<file path="src/rtl/fir_pkg.sv">
// Shared constants, ALU op-codes and sequencer states for the FIR controller.
package fir_pkg;

  localparam int unsigned TAPS  = 64;
  localparam int unsigned AW    = 6;
  localparam int unsigned DW    = 16;
  localparam int unsigned ACC_W = 32;

  localparam logic [1:0] OP_CLR = 2'b00;
  localparam logic [1:0] OP_MUL = 2'b01;
  localparam logic [1:0] OP_MAC = 2'b10;

  typedef enum logic [2:0] {
    StIdle,
    StFetch,
    StMac,
    StDrain,
    StDone
  } state_e;

endpackage

</file>
<file path="src/rtl/fir_ctrl_if.sv">
// Bundle of sample input, coefficient ROM, MAC ALU and result output signals.
// master = the sequencer, slave = the surrounding ROM/ALU/stream environment.
interface fir_ctrl_if;
  import fir_pkg::*;

  logic             in_valid;
  logic             in_ready;
  logic [DW-1:0]    in_sample;
  logic [AW-1:0]    coeff_addr;
  logic [DW-1:0]    coeff_rdata;
  logic [1:0]       op_code;
  logic [DW-1:0]    alu_coeff;
  logic [DW-1:0]    alu_data;
  logic [ACC_W-1:0] prev_acc;
  logic [ACC_W-1:0] alu_result;
  logic             out_valid;
  logic             out_ready;
  logic [ACC_W-1:0] out_data;

  modport master (
    input  in_valid, in_sample, coeff_rdata, alu_result, out_ready,
    output in_ready, coeff_addr, op_code, alu_coeff, alu_data, prev_acc, out_valid, out_data
  );

  modport slave (
    output in_valid, in_sample, coeff_rdata, alu_result, out_ready,
    input  in_ready, coeff_addr, op_code, alu_coeff, alu_data, prev_acc, out_valid, out_data
  );

endinterface

</file>
<file path="src/rtl/fir_sample_ring.sv">
// Sample delay line: one write port, one registered read port whose 1-cycle
// latency matches the coefficient ROM, and asynchronous clear of all history.
module fir_sample_ring
  import fir_pkg::*;
(
  input  logic          clk,
  input  logic          rst,
  input  logic          wr_en_i,
  input  logic [AW-1:0] wr_addr_i,
  input  logic [DW-1:0] wr_data_i,
  input  logic [AW-1:0] rd_addr_i,
  output logic [DW-1:0] rd_data_o
);

  logic [DW-1:0] mem_q [TAPS];
  logic [DW-1:0] rd_data_q;

  // Storage array and registered read.
  always_ff @(posedge clk or posedge rst) begin
    if (rst) begin
      for (int i = 0; i < int'(TAPS); i++) begin
        mem_q[i] <= '0;
      end
      rd_data_q <= '0;
    end else begin
      if (wr_en_i) begin
        mem_q[wr_addr_i] <= wr_data_i;
      end
      rd_data_q <= mem_q[rd_addr_i];
    end
  end

  assign rd_data_o = rd_data_q;

endmodule

</file>
<file path="src/rtl/fir_ctrl.sv">
// FIR sequencer: accepts a sample, walks TAPS coefficient/sample pairs into the
// external MAC ALU, captures the final sum and offers it on a valid/ready port.
module fir_ctrl
  import fir_pkg::*;
(
  input  logic       clk,
  input  logic       rst,
  fir_ctrl_if.master bus
);

  state_e           state_q, state_d;
  logic [AW-1:0]    k_q, k_d;
  logic [AW-1:0]    base_q;
  logic [AW-1:0]    wr_ptr_q;
  logic [ACC_W-1:0] out_data_q;

  logic [AW-1:0]    idx;
  logic [AW-1:0]    ring_raddr;
  logic [DW-1:0]    ring_rdata;
  logic             accept;
  logic [1:0]       op_code;
  logic [DW-1:0]    alu_coeff;
  logic [DW-1:0]    alu_data;

  fir_sample_ring u_ring (
    .clk       (clk),
    .rst       (rst),
    .wr_en_i   (accept),
    .wr_addr_i (wr_ptr_q),
    .wr_data_i (bus.in_sample),
    .rd_addr_i (ring_raddr),
    .rd_data_o (ring_rdata)
  );

  // Next-state and datapath drive; idx is the tap being prefetched for next cycle.
  always_comb begin
    state_d   = state_q;
    k_d       = k_q;
    idx       = '0;
    op_code   = OP_CLR;
    alu_coeff = '0;
    alu_data  = '0;
    accept    = 1'b0;
    unique case (state_q)
      StIdle: begin
        if (bus.in_valid) begin
          accept  = 1'b1;
          state_d = StFetch;
        end
      end
      StFetch: begin
        k_d     = '0;
        state_d = StMac;
      end
      StMac: begin
        idx       = k_q + AW'(1);
        alu_coeff = bus.coeff_rdata;
        alu_data  = ring_rdata;
        op_code   = (k_q == '0) ? OP_MUL : OP_MAC;
        k_d       = k_q + AW'(1);
        if (k_q == AW'(TAPS - 1)) begin
          state_d = StDrain;
        end
      end
      StDrain: begin
        state_d = StDone;
      end
      StDone: begin
        if (bus.out_ready) begin
          state_d = StIdle;
        end
      end
      default: state_d = StIdle;
    endcase
  end

  // Tap k reads x[n-k]; AW-bit subtraction gives the mod-TAPS wrap for free.
  assign ring_raddr = base_q - idx;

  // Sequencer state, write pointer, tap counter and captured result.
  always_ff @(posedge clk or posedge rst) begin
    if (rst) begin
      state_q    <= StIdle;
      k_q        <= '0;
      base_q     <= '0;
      wr_ptr_q   <= '0;
      out_data_q <= '0;
    end else begin
      state_q <= state_d;
      k_q     <= k_d;
      if (accept) begin
        base_q   <= wr_ptr_q;
        wr_ptr_q <= wr_ptr_q + AW'(1);
      end
      if (state_q == StDrain) begin
        out_data_q <= bus.alu_result;
      end
    end
  end

  assign bus.in_ready   = (state_q == StIdle) && !rst;
  assign bus.coeff_addr = idx;
  assign bus.op_code    = op_code;
  assign bus.alu_coeff  = alu_coeff;
  assign bus.alu_data   = alu_data;
  // Unregistered feedback so tap k+1 accumulates onto tap k's result.
  assign bus.prev_acc   = bus.alu_result;
  assign bus.out_valid  = (state_q == StDone);
  assign bus.out_data   = out_data_q;

endmodule

</file>
<file path="src/flat_wrapper.sv">
// flat-port wrapper written by rule: the top's interface ports become plain ports
module fir_ctrl_flat import fir_pkg::*;
  (clk, rst, bus_in_valid, bus_in_sample, bus_coeff_rdata, bus_alu_result, bus_out_ready, bus_in_ready, bus_coeff_addr, bus_op_code, bus_alu_coeff, bus_alu_data, bus_prev_acc, bus_out_valid, bus_out_data);
  fir_ctrl_if bus_i ();
  input  logic clk;
  input  logic rst;
  input wire logic [$bits(bus_i.in_valid)-1:0] bus_in_valid;
  input wire logic [$bits(bus_i.in_sample)-1:0] bus_in_sample;
  input wire logic [$bits(bus_i.coeff_rdata)-1:0] bus_coeff_rdata;
  input wire logic [$bits(bus_i.alu_result)-1:0] bus_alu_result;
  input wire logic [$bits(bus_i.out_ready)-1:0] bus_out_ready;
  output wire logic [$bits(bus_i.in_ready)-1:0] bus_in_ready;
  output wire logic [$bits(bus_i.coeff_addr)-1:0] bus_coeff_addr;
  output wire logic [$bits(bus_i.op_code)-1:0] bus_op_code;
  output wire logic [$bits(bus_i.alu_coeff)-1:0] bus_alu_coeff;
  output wire logic [$bits(bus_i.alu_data)-1:0] bus_alu_data;
  output wire logic [$bits(bus_i.prev_acc)-1:0] bus_prev_acc;
  output wire logic [$bits(bus_i.out_valid)-1:0] bus_out_valid;
  output wire logic [$bits(bus_i.out_data)-1:0] bus_out_data;
  assign bus_i.in_valid = bus_in_valid;
  assign bus_i.in_sample = bus_in_sample;
  assign bus_i.coeff_rdata = bus_coeff_rdata;
  assign bus_i.alu_result = bus_alu_result;
  assign bus_i.out_ready = bus_out_ready;
  assign bus_in_ready = bus_i.in_ready;
  assign bus_coeff_addr = bus_i.coeff_addr;
  assign bus_op_code = bus_i.op_code;
  assign bus_alu_coeff = bus_i.alu_coeff;
  assign bus_alu_data = bus_i.alu_data;
  assign bus_prev_acc = bus_i.prev_acc;
  assign bus_out_valid = bus_i.out_valid;
  assign bus_out_data = bus_i.out_data;
  fir_ctrl u_core (.clk(clk), .rst(rst), .bus(bus_i));
endmodule
</file>
<file path="config.mk">
export PLATFORM = asap7
export DESIGN_NAME = fir_ctrl_flat
export DESIGN_NICKNAME = d
export VERILOG_FILES = /design/src/rtl/fir_pkg.sv /design/src/rtl/fir_ctrl_if.sv /design/src/rtl/fir_sample_ring.sv /design/src/rtl/fir_ctrl.sv /design/src/flat_wrapper.sv
export SDC_FILE = /design/constraint.sdc
export NUM_CORES = 2
export LEC_CHECK = 0
export ABC_CLOCK_PERIOD_IN_PS = 3830
export BUFFER_PORTS_ARGS = -buffer_cell BUFx2_ASAP7_75t_R
export CAP_MARGIN = 20
export CORE_UTILIZATION = 54
export CORNER = BC
export CTS_CLUSTER_SIZE = 16
export DETAILED_ROUTE_END_ITERATION = 8
export GPL_ROUTABILITY_DRIVEN = 0
export PLACE_DENSITY = 0.73
export SYNTH_ARGS = -nofsm -noshare
export SYNTH_HDL_FRONTEND = slang
export SYNTH_HIERARCHICAL = 1
export SYNTH_MINIMUM_KEEP_SIZE = 0
export SYNTH_SLANG_ARGS = --single-unit
</file>
<file path="constraint.sdc">
# times in ps, capacitances in fF
create_clock -name clk -period 3830 [get_ports clk]
set_input_delay 383 -clock clk [delete_from_list [all_inputs] [get_ports clk]]
set_output_delay 383 -clock clk [all_outputs]
set_load 1 [all_outputs]
</file>
== Word-level counts from Yosys, hierarchy flattened ==
Index checks and enable logic that the tools add are counted.
Operators by class
  add/subtract/negate cells: 3
  magnitude comparators: 3
  equality and inequality tests: 8
  mux-type cells: 18
  bitwise gates (word level): 2
  reduce and logical (&&, ||, !) cells: 7
Operator list (number)
  1024-bit bitwise mux: 1
  16-bit binary-select mux with 6-bit select: 1
  16-bit demux with 6-bit select: 1
  16-bit two-way mux: 5
  3-bit one-hot mux with 5 select lines: 1
  7-bit greater-or-equal comparator (second input constant): 2
  6-bit inverter with 7-bit output: 2
  6-bit by 1-bit adder with 6-bit output (second input constant): 2
  6-bit one-hot mux with 2 select lines: 1
  3-bit two-way mux: 3
  7-bit by 1-bit less-than comparator with 1-bit output (second input constant): 1
  3-bit by 2-bit == test with 1-bit output (second input constant): 2
  6-bit == test (second input constant): 1
  6-bit zero test: 1
  6-bit two-way mux: 1
  6-bit subtractor: 1
  2-bit two-way mux: 2
  2-bit inequality test (second input constant): 2
  3-bit by 1-bit == test with 1-bit output (second input constant): 1
  3-bit == test (second input constant): 1
  3-bit zero test: 1
  3-bit AND reduction: 1
  1-bit logical AND: 2
  1-bit two-way mux: 2
  3 further kinds: 3
Storage, ports and cells
  flip-flop bits (word level): 1093
  input bits: 68

== Longest topological paths before layout ==
  word-level depth: 7
  depth in mapped cells: 17

== By module ==
The synthesis kept the hierarchy.
Modules (own cells, without submodules)
  fir_sample_ring: times used 1, cells an instance 5362, area each 787.130 um^2, sequential area each 394.243 um^2
  fir_ctrl: times used 1, cells an instance 341, area each 44.906 um^2, sequential area each 20.091 um^2

== Worst setup path after synthesis ==
Ideal clock, no wire load.
  kind: input -> output
  start: input port rst
  end: output port bus_in_ready
  arrival time: 531.2 ps
  slack: 2915.8 ps
  stages on the path: 2
  path through: INVx1 AND2x2
On the way
  word-level cells in the longest chain between the ends: 2
Ends and longest elaborated chain
  start, declared: RTL line flat_wrapper.sv:6  | input logic rst;
  1-bit zero test (no source line)
  1-bit logical AND: RTL line fir_ctrl.sv:101  | assign bus.in_ready = (state_q == StIdle) && !rst;
  end, declared: RTL line flat_wrapper.sv:12  | output wire logic [$bits(bus_i.in_ready)-1:0] bus_in_ready;
No other way between the ends.

== Worst setup path in the final report ==
Same ends and word-level chain as after synthesis.

==> run metrics <==
peak fanout along the critical path 54; Core Footprint 1530 sq um; Avg Inst Size Synth 0.146 sq um; Slew @ Worst Pin 390 ps; Die Y-Extent 41.3 um; HP Start u_core/k_q[3]$_DFFE_PP0P_; Yosys cell types 36; Peak VDD IR 1.77 mV; clk sinks 1093; synthesized instance count 5703; H-tree levels 3; WP data arrival 510 ps; Hold Path Stages 1; fin. max-slew vios 78; # setup viols final 0; startpoint types primary input; Worst Path Class, Setup primary input to output pin; commonest non-fill, non-tap cell in the layout NAND2x1; leakage 513 nW; Worst-path clk slew 11 ps; Clock Tree Buf Depth 3; Port Buffer Count 173; unrepaired setup endpoints after global routing no; via/cell ratio 8.35; Worst-Skew Late Latency 83 ps; Setup TNS 0 ps; Post-CTS Setup Repair Bufs 0; Initial Util 54.2%; outcome complete, but fails checks; Cell Pwr Density 2310 nW/um^2; Worst R2R Start u_core/state_q[0]$_DFFE_PP0P_; clock skew 7.84 ps; DRT antenna net count 0; Non-Filler Instances 6894; FF-to-FF path depth 10; DIE WIDTH 41.3 um; Final #Nets 6596; die area 1700 sq um; Post-Syn Area 832 sq um; most frequent cells in the layout NAND2x1 (1460), DFFASRHQNx1 (1093), TIEHIx1 (1093); max-cap viol count 0; Area growth syn-to-layout 7.35%; Worst slew margin -21.9%; Final min period 893 ps; Fmax 1.12 GHz; Final period util 23.3%; top-level port count 174; Synth Flop Type DFFASRHQNx1; initial drt markers 1614; CTS resizes 0; CTS Root Buffer Type BUFx8; violations in the final reports max-slew violations; register area share after synthesis 49.8%; Remaining Overflow, GRT 0; ratio of cells with drive above 1 in the final layout 29.8%; Worst R2R Setup Slack 3186 ps; final wirelength 19700 um; Num CTS Buffers 78; Final WS setup 2937 ps; Hold Crit Class flip-flop to flip-flop; first-pass GRT wire length 29200 um; vias in the first global route 49100; required time worst endpoint 3447 ps; placed insts 6798; RR Endpoint u_core/u_ring/rd_data_o[11]$_DFF_PP0_; Worst Setup End Kind output pin; Via Count 57600; yosys warns 34; detailed-router iteration count before antenna repair 5; antenna cells 0; WL per Instance 2.86 um; total track usage 13.5%; number of synthesized register bits 1093; largest net degree at the start of global routing 205; Remaining DRCs 0; hpwl dp 11100 um; hold endpoint u_core/k_q[3]$_DFFE_PP0P_; hold_buf cts 0; num rows 145; Post-synth ARST share 100%; TritonCTS clock tree done; Setup WS pre-CTS 2940 ps; final hold vios 0
how the worst max path moves through the flow:
| stage | from | to | slack [ps] | cells past startpoint |
|---|---|---|---|---|
| global placement | rst | bus_in_ready | 2937 | 5 |
| detailed placement | rst | bus_in_ready | 2940 | 5 |
| floorplan | rst | u_core/u_ring/mem_q[0]$_DFFE_PP0P_ | 1433 | 1 |
| global route | rst | bus_in_ready | 2932 | 5 |
| CTS | rst | bus_in_ready | 2940 | 5 |
| finish | rst | bus_in_ready | 2937 | 5 |
flip-flops by register name, summed over array words and instances, names as in the netlist:
name and count:
u_core/bus.out_data 32, u_core/u_ring/rd_data_o 16, u_core/state_q 3, u_core/k_q 6, u_core/base_q 6, u_core/u_ring/mem_q 1024, u_core/wr_ptr_q 6
cells in the mapped netlist (47+ instances only):
| library cell | count | area (sq um) |
|---|---|---|
| NAND2x1 | 1460 | 128 |
| DFFASRHQNx1 | 1093 | 414 |
| OA21x2 | 1076 | 110 |
| BUFx2 | 525 | 38.3 |
| INVx1 | 389 | 17.0 |
| OA211x2 | 321 | 37.4 |
| AO21x1 | 267 | 23.4 |
| AO33x2 | 80 | 11.7 |
| OR2x2 | 69 | 6.04 |
| OAI21x1 | 61 | 7.12 |
| OR4x1 | 56 | 5.72 |
| OR5x1 | 51 | 5.95 |
| AND3x1 | 47 | 4.11 |
kinds of logic (layout without fill, tap and decap cells):
kind of cell,count (synthesis),count (layout),share of synthesized area [%]
XOR/XNOR,14,14,0.270
AND/OR/NAND/NOR,1752,1752,18.7
other,2,1093,0.0105
flip-flops,1093,1093,49.8
adder cells (fa/ha/maj),2,2,0.0491
buffers and inverters,979,716,7.43
AO/OA/AOI/OAI,1861,1861,23.7
critical path, stage by stage:
cell	delay [ps]
BUFx2	13
INVx1	6
BUFx3	45
AND2x2	35
BUFx2	14
power breakdown:
part	switching, mW	internal [mW]
Sequential	0.0700	0.537
Combinational	0.589	0.534
Clock	0.157	0.180
Total	0.816	1.25
per-layer routing:
layer / vias to the layer above / GRT usage, % / routed length (um)
M7: - / 0 / 3
M6: 2 / 0 / 4
M3: 4479 / 29.0 / 10200
M5: 6 / 1.99 / 376
M4: 370 / 2.55 / 2640
M2: 33200 / 32.7 / 6530
M1: 19500 / - / -
metrics by stage:
stage	area, sq um	util (%)	total power [mW]	hold WS [ps]
after floorplan	880	-	1.60	42.0
after global placement	864	56.3	1.71	43.9
after detailed placement	865	56.3	1.71	44.5
after CTS	890	58.0	2.05	44.7
after global routing	893	58.2	2.12	46.0
final	893	58.2	2.07	44.9
area by class of cell:
class / instances / area [sq um]
Tie cell: 1093 / 47.8
Sequential cell: 1093 / 414
Tap cell: 363 / 10.6
Clock buffer: 80 / 24.1
Fill cell: 7801 / 642
Timing Repair Buffer: 239 / 21.7
Multi-Input combinational cell: 3629 / 356
Clock inverter: 5 / 1.40
Inverter: 392 / 17.4
Power figures use the tool's default switching activity.
